===== src/rtl/alu_op_sequencer_if.sv =====
// Command/response handshake bundle between the decode FSM (master) and the
// ALU op sequencer (slave).
interface alu_op_sequencer_if;
  logic       cmd_valid;
  logic       cmd_ready;
  logic [3:0] cmd_op;
  logic [7:0] cmd_a;
  logic [7:0] cmd_b;
  logic       res_valid;
  logic       res_ready;
  logic [7:0] res_data;
  logic       res_wb;
  logic       res_err;

  modport master (
    output cmd_valid, cmd_op, cmd_a, cmd_b, res_ready,
    input  cmd_ready, res_valid, res_data, res_wb, res_err
  );

  modport slave (
    input  cmd_valid, cmd_op, cmd_a, cmd_b, res_ready,
    output cmd_ready, res_valid, res_data, res_wb, res_err
  );
endinterface


===== src/rtl/alu_op_sequencer.sv =====
// Issues one 6502 ALU-class operation per request to an external combinational
// ALU, owns the N/V/Z/C status bits and returns the result over valid/ready.
module alu_op_sequencer #(
  parameter logic [3:0] FLAG_RST = 4'b0000
) (
  input  logic                      clk,
  input  logic                      rst,
  alu_op_sequencer_if.slave         cmd_if,
  input  logic                      flag_ld,
  input  logic [3:0]                flag_in,
  output logic [3:0]                flags,
  output logic [7:0]                alu_a,
  output logic [7:0]                alu_b,
  output logic [7:0]                alu_opcode,
  output logic                      alu_carry_in,
  input  logic [7:0]                alu_y,
  input  logic                      alu_carry_out
);

  typedef enum logic [1:0] {
    ST_IDLE = 2'd0,
    ST_EXEC = 2'd1,
    ST_RESP = 2'd2
  } state_e;

  localparam logic [3:0] OP_AND  = 4'h0;
  localparam logic [3:0] OP_ORA  = 4'h1;
  localparam logic [3:0] OP_EOR  = 4'h2;
  localparam logic [3:0] OP_ADC  = 4'h3;
  localparam logic [3:0] OP_SBC  = 4'h4;
  localparam logic [3:0] OP_CMP  = 4'h5;
  localparam logic [3:0] OP_ASL  = 4'h6;
  localparam logic [3:0] OP_LSR  = 4'h7;
  localparam logic [3:0] OP_ROL  = 4'h8;
  localparam logic [3:0] OP_ROR  = 4'h9;
  localparam logic [3:0] OP_INC  = 4'hA;
  localparam logic [3:0] OP_DEC  = 4'hB;
  localparam logic [3:0] OP_BIT  = 4'hC;
  localparam logic [3:0] OP_PASS = 4'hD;

  state_e     state_q, state_d;
  logic [3:0] op_q, op_d;
  logic [7:0] alu_a_q, alu_a_d;
  logic [7:0] alu_b_q, alu_b_d;
  logic [7:0] alu_opcode_q, alu_opcode_d;
  logic       alu_cin_q, alu_cin_d;
  logic       res_valid_q, res_valid_d;
  logic [7:0] res_data_q, res_data_d;
  logic       res_wb_q, res_wb_d;
  logic       res_err_q, res_err_d;
  logic [3:0] flags_q, flags_d;

  logic       carry_src_s;
  logic       y_zero_s;
  logic       v_add_s;
  logic       v_sub_s;

  function automatic logic [7:0] map_opcode(input logic [3:0] op);
    logic [7:0] opc;
    case (op)
      OP_AND:  opc = 8'h01;
      OP_ORA:  opc = 8'h02;
      OP_EOR:  opc = 8'h03;
      OP_ADC:  opc = 8'h21;
      OP_SBC:  opc = 8'h23;
      OP_CMP:  opc = 8'h23;
      OP_ASL:  opc = 8'h11;
      OP_LSR:  opc = 8'h14;
      OP_ROL:  opc = 8'h12;
      OP_ROR:  opc = 8'h14;
      OP_INC:  opc = 8'h22;
      OP_DEC:  opc = 8'h24;
      OP_BIT:  opc = 8'h01;
      OP_PASS: opc = 8'h00;
      default: opc = 8'h00;
    endcase
    return opc;
  endfunction

  // LSR shares the rotate-right ALU opcode, so its carry-in must be forced to 0.
  function automatic logic map_carry_in(input logic [3:0] op, input logic c);
    logic cin;
    case (op)
      OP_ADC, OP_SBC, OP_ROL, OP_ROR: cin = c;
      OP_CMP:                         cin = 1'b1;
      default:                        cin = 1'b0;
    endcase
    return cin;
  endfunction

  assign carry_src_s = flag_ld ? flag_in[0] : flags_q[0];
  assign y_zero_s    = (alu_y == 8'h00);
  assign v_add_s     = (alu_a_q[7] == alu_b_q[7]) & (alu_y[7] != alu_a_q[7]);
  assign v_sub_s     = (alu_a_q[7] != alu_b_q[7]) & (alu_y[7] != alu_a_q[7]);

  // Next-state, ALU operand and result/flag update logic.
  always_comb begin
    state_d      = state_q;
    op_d         = op_q;
    alu_a_d      = alu_a_q;
    alu_b_d      = alu_b_q;
    alu_opcode_d = alu_opcode_q;
    alu_cin_d    = alu_cin_q;
    res_valid_d  = res_valid_q;
    res_data_d   = res_data_q;
    res_wb_d     = res_wb_q;
    res_err_d    = res_err_q;
    flags_d      = flags_q;

    case (state_q)
      ST_IDLE: begin
        if (flag_ld) begin
          flags_d = flag_in;
        end else begin
          flags_d = flags_q;
        end
        if (cmd_if.cmd_valid) begin
          state_d      = ST_EXEC;
          op_d         = cmd_if.cmd_op;
          alu_a_d      = cmd_if.cmd_a;
          alu_b_d      = cmd_if.cmd_b;
          alu_opcode_d = map_opcode(cmd_if.cmd_op);
          alu_cin_d    = map_carry_in(cmd_if.cmd_op, carry_src_s);
        end else begin
          state_d = ST_IDLE;
        end
      end

      ST_EXEC: begin
        state_d      = ST_RESP;
        alu_opcode_d = 8'h00;
        alu_cin_d    = 1'b0;
        res_valid_d  = 1'b1;
        res_data_d   = alu_a_q;
        res_wb_d     = 1'b0;
        res_err_d    = 1'b0;
        case (op_q)
          OP_ADC: begin
            res_data_d = alu_y;
            res_wb_d   = 1'b1;
            flags_d    = {alu_y[7], v_add_s, y_zero_s, alu_carry_out};
          end
          OP_SBC: begin
            res_data_d = alu_y;
            res_wb_d   = 1'b1;
            flags_d    = {alu_y[7], v_sub_s, y_zero_s, alu_carry_out};
          end
          OP_ASL, OP_LSR, OP_ROL, OP_ROR: begin
            res_data_d = alu_y;
            res_wb_d   = 1'b1;
            flags_d    = {alu_y[7], flags_q[2], y_zero_s, alu_carry_out};
          end
          OP_AND, OP_ORA, OP_EOR, OP_INC, OP_DEC, OP_PASS: begin
            res_data_d = alu_y;
            res_wb_d   = 1'b1;
            flags_d    = {alu_y[7], flags_q[2], y_zero_s, flags_q[0]};
          end
          OP_CMP: begin
            flags_d = {alu_y[7], flags_q[2], y_zero_s, alu_carry_out};
          end
          OP_BIT: begin
            flags_d = {alu_b_q[7], alu_b_q[6], ((alu_a_q & alu_b_q) == 8'h00), flags_q[0]};
          end
          default: begin
            res_err_d = 1'b1;
            flags_d   = flags_q;
          end
        endcase
      end

      ST_RESP: begin
        if (cmd_if.res_ready) begin
          state_d     = ST_IDLE;
          res_valid_d = 1'b0;
        end else begin
          state_d = ST_RESP;
        end
      end

      default: begin
        state_d      = ST_IDLE;
        alu_opcode_d = 8'h00;
        res_valid_d  = 1'b0;
      end
    endcase
  end

  // State and output registers with synchronous reset.
  always_ff @(posedge clk) begin
    if (rst) begin
      state_q      <= ST_IDLE;
      op_q         <= 4'h0;
      alu_a_q      <= 8'h00;
      alu_b_q      <= 8'h00;
      alu_opcode_q <= 8'h00;
      alu_cin_q    <= 1'b0;
      res_valid_q  <= 1'b0;
      res_data_q   <= 8'h00;
      res_wb_q     <= 1'b0;
      res_err_q    <= 1'b0;
      flags_q      <= FLAG_RST;
    end else begin
      state_q      <= state_d;
      op_q         <= op_d;
      alu_a_q      <= alu_a_d;
      alu_b_q      <= alu_b_d;
      alu_opcode_q <= alu_opcode_d;
      alu_cin_q    <= alu_cin_d;
      res_valid_q  <= res_valid_d;
      res_data_q   <= res_data_d;
      res_wb_q     <= res_wb_d;
      res_err_q    <= res_err_d;
      flags_q      <= flags_d;
    end
  end

  assign cmd_if.cmd_ready = (state_q == ST_IDLE);
  assign cmd_if.res_valid = res_valid_q;
  assign cmd_if.res_data  = res_data_q;
  assign cmd_if.res_wb    = res_wb_q;
  assign cmd_if.res_err   = res_err_q;
  assign flags            = flags_q;
  assign alu_a            = alu_a_q;
  assign alu_b            = alu_b_q;
  assign alu_opcode       = alu_opcode_q;
  assign alu_carry_in     = alu_cin_q;

endmodule


===== src/flat_wrapper.sv =====
// flat-port wrapper written by rule: the top's interface ports become plain ports
module alu_op_sequencer_flat 
#(
  parameter logic [3:0] FLAG_RST = 4'b0000
)
  (clk, rst, flag_ld, flag_in, flags, alu_a, alu_b, alu_opcode, alu_carry_in, alu_y, alu_carry_out, cmd_if_cmd_valid, cmd_if_cmd_op, cmd_if_cmd_a, cmd_if_cmd_b, cmd_if_res_ready, cmd_if_cmd_ready, cmd_if_res_valid, cmd_if_res_data, cmd_if_res_wb, cmd_if_res_err);
  alu_op_sequencer_if cmd_if_i ();
  input  logic clk;
  input  logic rst;
  input  logic flag_ld;
  input  logic [3:0] flag_in;
  output logic [3:0] flags;
  output logic [7:0] alu_a;
  output logic [7:0] alu_b;
  output logic [7:0] alu_opcode;
  output logic alu_carry_in;
  input  logic [7:0] alu_y;
  input  logic alu_carry_out;
  input wire logic [$bits(cmd_if_i.cmd_valid)-1:0] cmd_if_cmd_valid;
  input wire logic [$bits(cmd_if_i.cmd_op)-1:0] cmd_if_cmd_op;
  input wire logic [$bits(cmd_if_i.cmd_a)-1:0] cmd_if_cmd_a;
  input wire logic [$bits(cmd_if_i.cmd_b)-1:0] cmd_if_cmd_b;
  input wire logic [$bits(cmd_if_i.res_ready)-1:0] cmd_if_res_ready;
  output wire logic [$bits(cmd_if_i.cmd_ready)-1:0] cmd_if_cmd_ready;
  output wire logic [$bits(cmd_if_i.res_valid)-1:0] cmd_if_res_valid;
  output wire logic [$bits(cmd_if_i.res_data)-1:0] cmd_if_res_data;
  output wire logic [$bits(cmd_if_i.res_wb)-1:0] cmd_if_res_wb;
  output wire logic [$bits(cmd_if_i.res_err)-1:0] cmd_if_res_err;
  assign cmd_if_i.cmd_valid = cmd_if_cmd_valid;
  assign cmd_if_i.cmd_op = cmd_if_cmd_op;
  assign cmd_if_i.cmd_a = cmd_if_cmd_a;
  assign cmd_if_i.cmd_b = cmd_if_cmd_b;
  assign cmd_if_i.res_ready = cmd_if_res_ready;
  assign cmd_if_cmd_ready = cmd_if_i.cmd_ready;
  assign cmd_if_res_valid = cmd_if_i.res_valid;
  assign cmd_if_res_data = cmd_if_i.res_data;
  assign cmd_if_res_wb = cmd_if_i.res_wb;
  assign cmd_if_res_err = cmd_if_i.res_err;
  alu_op_sequencer #(.FLAG_RST(FLAG_RST)) u_core (.clk(clk), .rst(rst), .cmd_if(cmd_if_i), .flag_ld(flag_ld), .flag_in(flag_in), .flags(flags), .alu_a(alu_a), .alu_b(alu_b), .alu_opcode(alu_opcode), .alu_carry_in(alu_carry_in), .alu_y(alu_y), .alu_carry_out(alu_carry_out));
endmodule

===== config.mk =====
export PLATFORM = ihp-sg13g2
export DESIGN_NAME = alu_op_sequencer_flat
export DESIGN_NICKNAME = d
export VERILOG_FILES = /design/src/rtl/alu_op_sequencer_if.sv /design/src/rtl/alu_op_sequencer.sv /design/src/flat_wrapper.sv
export SDC_FILE = /design/constraint.sdc
export NUM_CORES = 1
export LEC_CHECK = 0
export ABC_CLOCK_PERIOD_IN_PS = 1300
export BUFFER_PORTS_ARGS = -buffer_cell sg13g2_buf_2
export CELL_PAD_IN_SITES_DETAIL_PLACEMENT = 1
export CELL_PAD_IN_SITES_GLOBAL_PLACEMENT = 1
export CORE_MARGIN = 20
export CORE_UTILIZATION = 30
export CTS_CLUSTER_DIAMETER = 120
export DETAILED_ROUTE_END_ITERATION = 8
export PLACE_DENSITY = 0.75
export SYNTH_ARGS = -nofsm -noshare
export SYNTH_HDL_FRONTEND = slang
export SYNTH_SLANG_ARGS = --single-unit

===== constraint.sdc =====
create_clock -name clk -period 1.3 [get_ports clk]
set_clock_uncertainty 0.2 [all_clocks]
set_input_delay 0.065 -clock clk [delete_from_list [all_inputs] [get_ports clk]]
set_output_delay 0.065 -clock clk [all_outputs]
set_load 0.005 [all_outputs]

==> metrics, run 1 <==
PnR worst setup slack 0.0838 ns; cell count of the worst reg-to-reg path 6; Starting Density 30.9%; max-fanout violation count 0; mean post-synth cell area 15.3 um^2; Final min period 1.22 ns; worst min-delay path startpoint flag_ld; flip-flop and latch area 0.00211 mm^2; Die Y 160 um; vias per cell 5.04; Sum Neg Setup Slack 0 ns; Slew Viols, Final 0; 1st-iter DRT viols 119; switching power 0.000569 W; count leader, synth nand2_1; Comb pwr share 15.4%; Tap Cells 0; nets 500; root buffer cell buf_4; share of layout cells above drive strength 1 23.0%; dpl ws 0.0348 ns; final hold vios 0; design area 0.00618 mm^2; diode count 0; std cell rows 31; routing usage on Metal3 8.70%; Int Power 0.00240 W; RR Endpoint u_core.cmd_if.res_data[6]; grt Metal2 use 16.2%; die area 0.0257 mm^2; 1st-pass router iterations 4; clock-pin slew on the worst setup and hold paths 0.05 ns; number of distinct library cells after synthesis 29; largest cells by area after synthesis dfrbpq_1, nand2_1, a21oi_1, mux2_1, o21ai_1; Ports 79; Synth Instances 283; Post-DP Area 0.00543 mm^2; Worst setup startpoint u_core.op_q[0]; Data arrival, critical path 1.13 ns; Ys Warns 1; final worst path period share 93.6%; Rel. slew slack 90.4%; worst hold stages 5; area of the multi-input gates 0.00191 mm^2; Avg WL per Cell 23.6 um; Peak supply drop 3900 uV; type of origin of the critical path register; FMAX 0.822 GHz; number of post-CTS setup repair buffers 0; antenna viol nets, final 0; Vias 2344; worst reg-to-reg setup slack 0.08 ns; Core ar. 0.0141 mm^2; Global Route Metal4 Usage 0.0529%; Critical Path RT 1.21 ns; worst hold endpoint u_core.flags[2]; Main synth FF type dfrbpq_1; Yosys top cell by area dfrbpq_1; top cells by count, synth nand2_1, dfrbpq_1, a21oi_1; vias in the first global route 2601; RSZ-0062 raised after global routing false; H-Tree Depth 3; fillcell total 1021; Final setup viols 0; Switching Fraction 19.2%; class of the worst hold path in -> reg; GR peak layer Metal2; grt total ovfl 0; CTS sink count 43; status finished clean; WS Path Type reg -> reg; CTS tree done; placer's final routability congestion estimate 0.495; initial antenna violation count 0; Clk pwr share 19.6%; sequential power share 65.0%; power per cell area 480 mW/mm^2; #FFs+latches synth 43; largest net degree at the start of global routing 9; share of the synthesized area in the top cell type 48.5%; Total Wirelength 11000 um; PortBufs 75; max-cap viol count 0; clk buf depth 2; register area share after synthesis 48.5%; CP Capture Type register; fin util 43.9%; total CTS buffers 9; first-pass GRT wire length 17300 um; mapped cell area 0.00434 mm^2; FF-to-FF Start u_core.op_q[0]; Leak 483 nW; Slew @ Worst Pin 0.241 ns; Total GRT Usage 6.01%; Clock Latency Late Sink 0.23 ns; DRC viols 0; P&R area growth vs syn 42.4%; Die X 160 um; post-DP HPWL 8630 um; crit path max fanout 8
## cell usage in the layout (no fill, tap or decap)
cell	n
nor4_1	2
dfrbpq_1	43
nand4_1	3
tielo	3
nor3_1	4
buf_4	13
dlygate4sd3_1	36
nor2_1	20
a21oi_2	8
a21oi_1	29
o21ai_1	24
nand3b_1	3
nand2b_1	5
nor2b_1	11
buf_2	82
or2_1	3
tiehi	43
mux2_1	12
nand2_1	48
a221oi_1	1
and2_1	4
xor2_1	1
inv_1	24
nand2_2	1
buf_8	1
nor2b_2	2
nand3_1	4
a22oi_1	9
a21o_1	3
buf_1	21
xnor2_1	2
## kinds of logic after synthesis
kind of cell | after synthesis | share of synthesized area [%]
other cells | 2 | 0.334
compound gates | 74 | 17.2
mux | 12 | 5.02
xor+xnor | 3 | 1.00
buf+inv | 39 | 7.15
simple gates | 110 | 20.7
flops | 43 | 48.5
## registers in the layout, indices dropped and copies added, names as in the netlist
signal	count
u_core.state_q	2
u_core.alu_opcode	5
u_core.op_q	4
u_core.cmd_if.res_err	1
u_core.alu_b	8
u_core.alu_carry_in	1
u_core.flags	4
u_core.alu_a	8
u_core.cmd_if.res_valid	1
u_core.cmd_if.res_data	8
u_core.cmd_if.res_wb	1
## layout make-up
type / count / area share, %
Clock buffer: 9 / 2.11
Clock inverter: 5 / 0.440
Inverter: 19 / 1.67
Multi-Input combinational cell: 199 / 30.9
Sequential cell: 43 / 34.1
Tie cell: 46 / 5.40
Timing Repair Buffer: 144 / 25.3
## worst max-delay path by stage
| stage | endpoint | slack, ns | cells past startpoint |
|---|---|---|---|
| 2_1_floorplan | u_core.cmd_if.res_data[0] | 0.18 | 6 |
| 3_3_place_gp | u_core.flags[2] | 0.07 | 6 |
| 3_5_place_dp | u_core.alu_b[2] | 0.03 | 6 |
| 4_1_cts | u_core.alu_b[2] | 0.009 | 6 |
| 5_1_grt | u_core.flags[1] | 0.0002 | 7 |
| 6_report | u_core.cmd_if.res_data[6] | 0.08 | 6 |
## metal layers
layer,vias to the layer above,wire length (um),part of all wire [%]
Metal5,-,0,0
Metal3,12,4590,42
Metal1,1296,-,-
Metal2,1036,6310,57
Metal4,0,95,0.86
## what timing repair did
action,in CTS,in global routing
gates resized for setup,0,4
endpoints found under the setup margin,0,15
hold buffers,36,0
hold endpoints to repair,43,0
## power groups by stage
stage / Sequential, W / Clock, W / Combinational [W]
6_report: 0.00193 / 0.000582 / 0.000456
5_1_grt: 0.00193 / 0.000651 / 0.000511
4_1_cts: 0.00193 / 0.000604 / 0.000458
3_5_place_dp: 0.00195 / 0 / 0.000389
3_3_place_gp: 0.00195 / 0 / 0.000379
2_1_floorplan: 0.00195 / 0 / 0.000211
## metrics by stage
| stage | std cells | hold WS [ns] | power, W |
|---|---|---|---|
| after floorplan | 327 | -0.0292 | 0.00216 |
| after global placement | 415 | 0.0367 | 0.00233 |
| final | 465 | 0.0429 | 0.00296 |
| after CTS | 465 | 0.0273 | 0.00299 |
| after detailed placement | 415 | 0.0407 | 0.00234 |
| after global routing | 465 | 0.0658 | 0.00310 |
## worst max-delay path, cell delays in order (launching register included)
cell and delay, ns:
dfrbpq_1 0.22, nor2b_2 0.15, xor2_1 0.13, nand2_2 0.07, buf_4 0.11, mux2_1 0.14, a21oi_2 0.07
Power figures use the tool's default switching activity.
==> run 2: changes to the inputs <==
--- a/config.mk
+++ b/config.mk
@@ -5,7 +5,7 @@
 export SDC_FILE = /design/constraint.sdc
 export NUM_CORES = 1
 export LEC_CHECK = 0
-export ABC_CLOCK_PERIOD_IN_PS = 1300
+export ABC_CLOCK_PERIOD_IN_PS = 1400
 export BUFFER_PORTS_ARGS = -buffer_cell sg13g2_buf_2
 export CELL_PAD_IN_SITES_DETAIL_PLACEMENT = 1
 export CELL_PAD_IN_SITES_GLOBAL_PLACEMENT = 1
@@ -13,6 +13,7 @@
 export CORE_UTILIZATION = 30
 export CTS_CLUSTER_DIAMETER = 120
 export DETAILED_ROUTE_END_ITERATION = 8
+export GPL_TIMING_DRIVEN = 0
 export PLACE_DENSITY = 0.75
 export SYNTH_ARGS = -nofsm -noshare
 export SYNTH_HDL_FRONTEND = slang
==> constraint.sdc (replaced) <==
create_clock -name clk -period 1.4 [get_ports clk]
set_clock_uncertainty 0.2 [all_clocks]
set_input_delay 0.07 -clock clk [delete_from_list [all_inputs] [get_ports clk]]
set_output_delay 0.07 -clock clk [all_outputs]
set_load 0.005 [all_outputs]
==> metrics, run 2 (same netlist as run 1, synthesis figures left out) <==
worst min-delay path startpoint flag_ld; Tap Cells 0 (unchanged); Die Y 160 um (unchanged); 1st-pass router iterations 4 (unchanged); RSZ-0062 raised after global routing false; status finished clean; die area 0.0257 mm^2 (unchanged); std cell rows 31 (unchanged); commonest non-fill, non-tap cell in the layout buf_2; Total GRT Usage 6.05% (+0.042 points); total CTS buffers 9 (unchanged); Avg WL per Cell 24.0 um (+1.5%); vias in the first global route 2610 (+0.35%); final hold vios 0 (unchanged); vias per cell 5.16 (+2.3%); Worst setup startpoint u_core.op_q[3]; Data arrival, critical path 1.23 ns (+0.10 ns); Total Wirelength 11200 um (+2.1%); clk buf depth 2 (unchanged); Critical Path RT 1.31 ns (+0.10 ns); Final setup viols 0 (unchanged); FMAX 0.753 GHz (-8.4%); root buffer cell buf_4; placer's final routability congestion estimate 0.494 (-0.10%); Ports 79 (unchanged); Vias 2414 (+3.0%); CTS tree done; max-fanout violation count 0 (unchanged); largest net degree at the start of global routing 9 (unchanged); max-cap viol count 0 (unchanged); most frequent cells in the layout buf_2, nand2_1, tiehi, dfrbpq_1, dlygate4sd3_1; fin util 44.4% (+0.44 points); class of the worst hold path in -> reg; Peak supply drop 6870 uV (+76%); most frequent CP cell buf_8; DRC viols 0 (unchanged); H-Tree Depth 3 (unchanged); fillcell total 1053 (+3.1%); cell with the largest stage delay on the worst path dfrbpq_1; 1st-iter DRT viols 70 (-41%); Max stage delay on crit path 0.20 ns (-0.02 ns); CTS sink count 43 (unchanged); grt total ovfl 0 (unchanged); CP Cell Sequence buf_8, buf_2, xor2_1, nand2_2, buf_8, buf_4, mux2_1, a21oi_2; WS Path Type reg -> reg; Clock Latency Late Sink 0.23 ns (about the same); total power draw 0.00277 W (-6.6%); PortBufs 74 (-1.3%); first-pass GRT wire length 17400 um (+0.50%); post-DP HPWL 8580 um (-0.57%); Slew Viols, Final 0 (unchanged); Core ar. 0.0141 mm^2 (unchanged); clock-pin slew on the worst setup and hold paths 0.05 ns (about the same); nets 503 (+0.60%); Rel. slew slack 90.1% (-0.33 points); crit path max fanout 8 (unchanged); antenna viol nets, final 0 (unchanged); power per cell area 444 mW/mm^2 (-7.5%); FF-to-FF Start u_core.op_q[3]; Slew @ Worst Pin 0.249 ns (+0.00835 ns); diode count 0 (unchanged); Die X 160 um (unchanged); P&R area growth vs syn 43.8%; Leak 473 nW (-2.2%); initial antenna violation count 0 (unchanged); share of layout cells above drive strength 1 24.6% (+1.6 points); final worst path period share 94.9% (+1.3 points); CP Capture Type register; Starting Density 30.9% (unchanged); Final min period 1.33 ns (+0.112 ns); type of origin of the critical path register
-- run 2: cell types whose count changed in the layout (fill, tap and decap cells not counted), sizes merged --
cell	delta
buf	+3
-- run 2: worst paths after layout --
kind / end / slack, ns / cells after the start
worst max-delay path: u_core.cmd_if.res_data[2] / 0.07 / 8
worst min register to register: u_core.flags[2] / 0.09 / 2
worst max register to register: u_core.cmd_if.res_data[2] / 0.07 / 8
worst min-delay path: u_core.flags[2] / 0.01 / 5
-- run 2: layout make-up --
| class | count | area [um^2] | share of cell area, % |
|---|---|---|---|
| plain buffers | 20 | 207 | 3.31 |
| flip-flops and latches | 43 | 2110 | 33.8 |
| inverters | 19 | 105 | 1.69 |
| repair buffers | 127 | 1410 | 22.6 |
| clock inverters | 5 | 27.2 | 0.436 |
| tie cells | 46 | 334 | 5.35 |
| multi-input cells | 199 | 1920 | 30.7 |
| clock buffers | 9 | 131 | 2.09 |
-- run 2: routing by layer --
layer / share of wire (%) / routed length, um / GRT usage, %
Metal2: 56 / 6280 / 16.3
Metal3: 42 / 4720 / 8.72
Metal5: 0 / 0 / 0
Metal4: 2.0 / 219 / 0.124
-- run 2: per-stage QoR --
stage	setup TNS (ns)	hold WS, ns	instance area (um^2)	setup WS (ns)	std cells
after floorplan	0	-0.0242	4660	0.285	327
after global placement	0	0.0411	5330	0.187	401
after detailed placement	-0.770	0.0118	5450	-0.116	417
after CTS	0	0.00193	6180	0.00598	466
after global routing	0	0.0276	6240	0.0106	468
final	0	0.0127	6240	0.0719	468
-- run 2: timing repair --
item                       4_1_cts  5_1_grt
setup endpoints to repair       17       27
gates cloned                     0        0
hold buffers                    35        1
hold endpoints to repair        40        1
setup buffers                    0        1
gates resized for setup          4       11
pin swaps                        0        1
-- run 2: where the power goes --
| group | switching [W] | internal (W) |
|---|---|---|
| Sequential | 0.0000391 | 0.00175 |
| Combinational | 0.000198 | 0.000226 |
| Clock | 0.000304 | 0.000247 |
| Total | 0.000541 | 0.00223 |
-- run 2: worst max-delay path, delay by kind of cell (launching register included) --
| kind | cells | cell delay [ns] |
|---|---|---|
| multiplexers | 1 | 0.16 |
| AO/OA/AOI/OAI | 1 | 0.06 |
| buffers and inverters | 4 | 0.37 |
| flip-flops | 1 | 0.20 |
| XOR/XNOR | 1 | 0.14 |
| AND/OR/NAND/NOR | 1 | 0.07 |
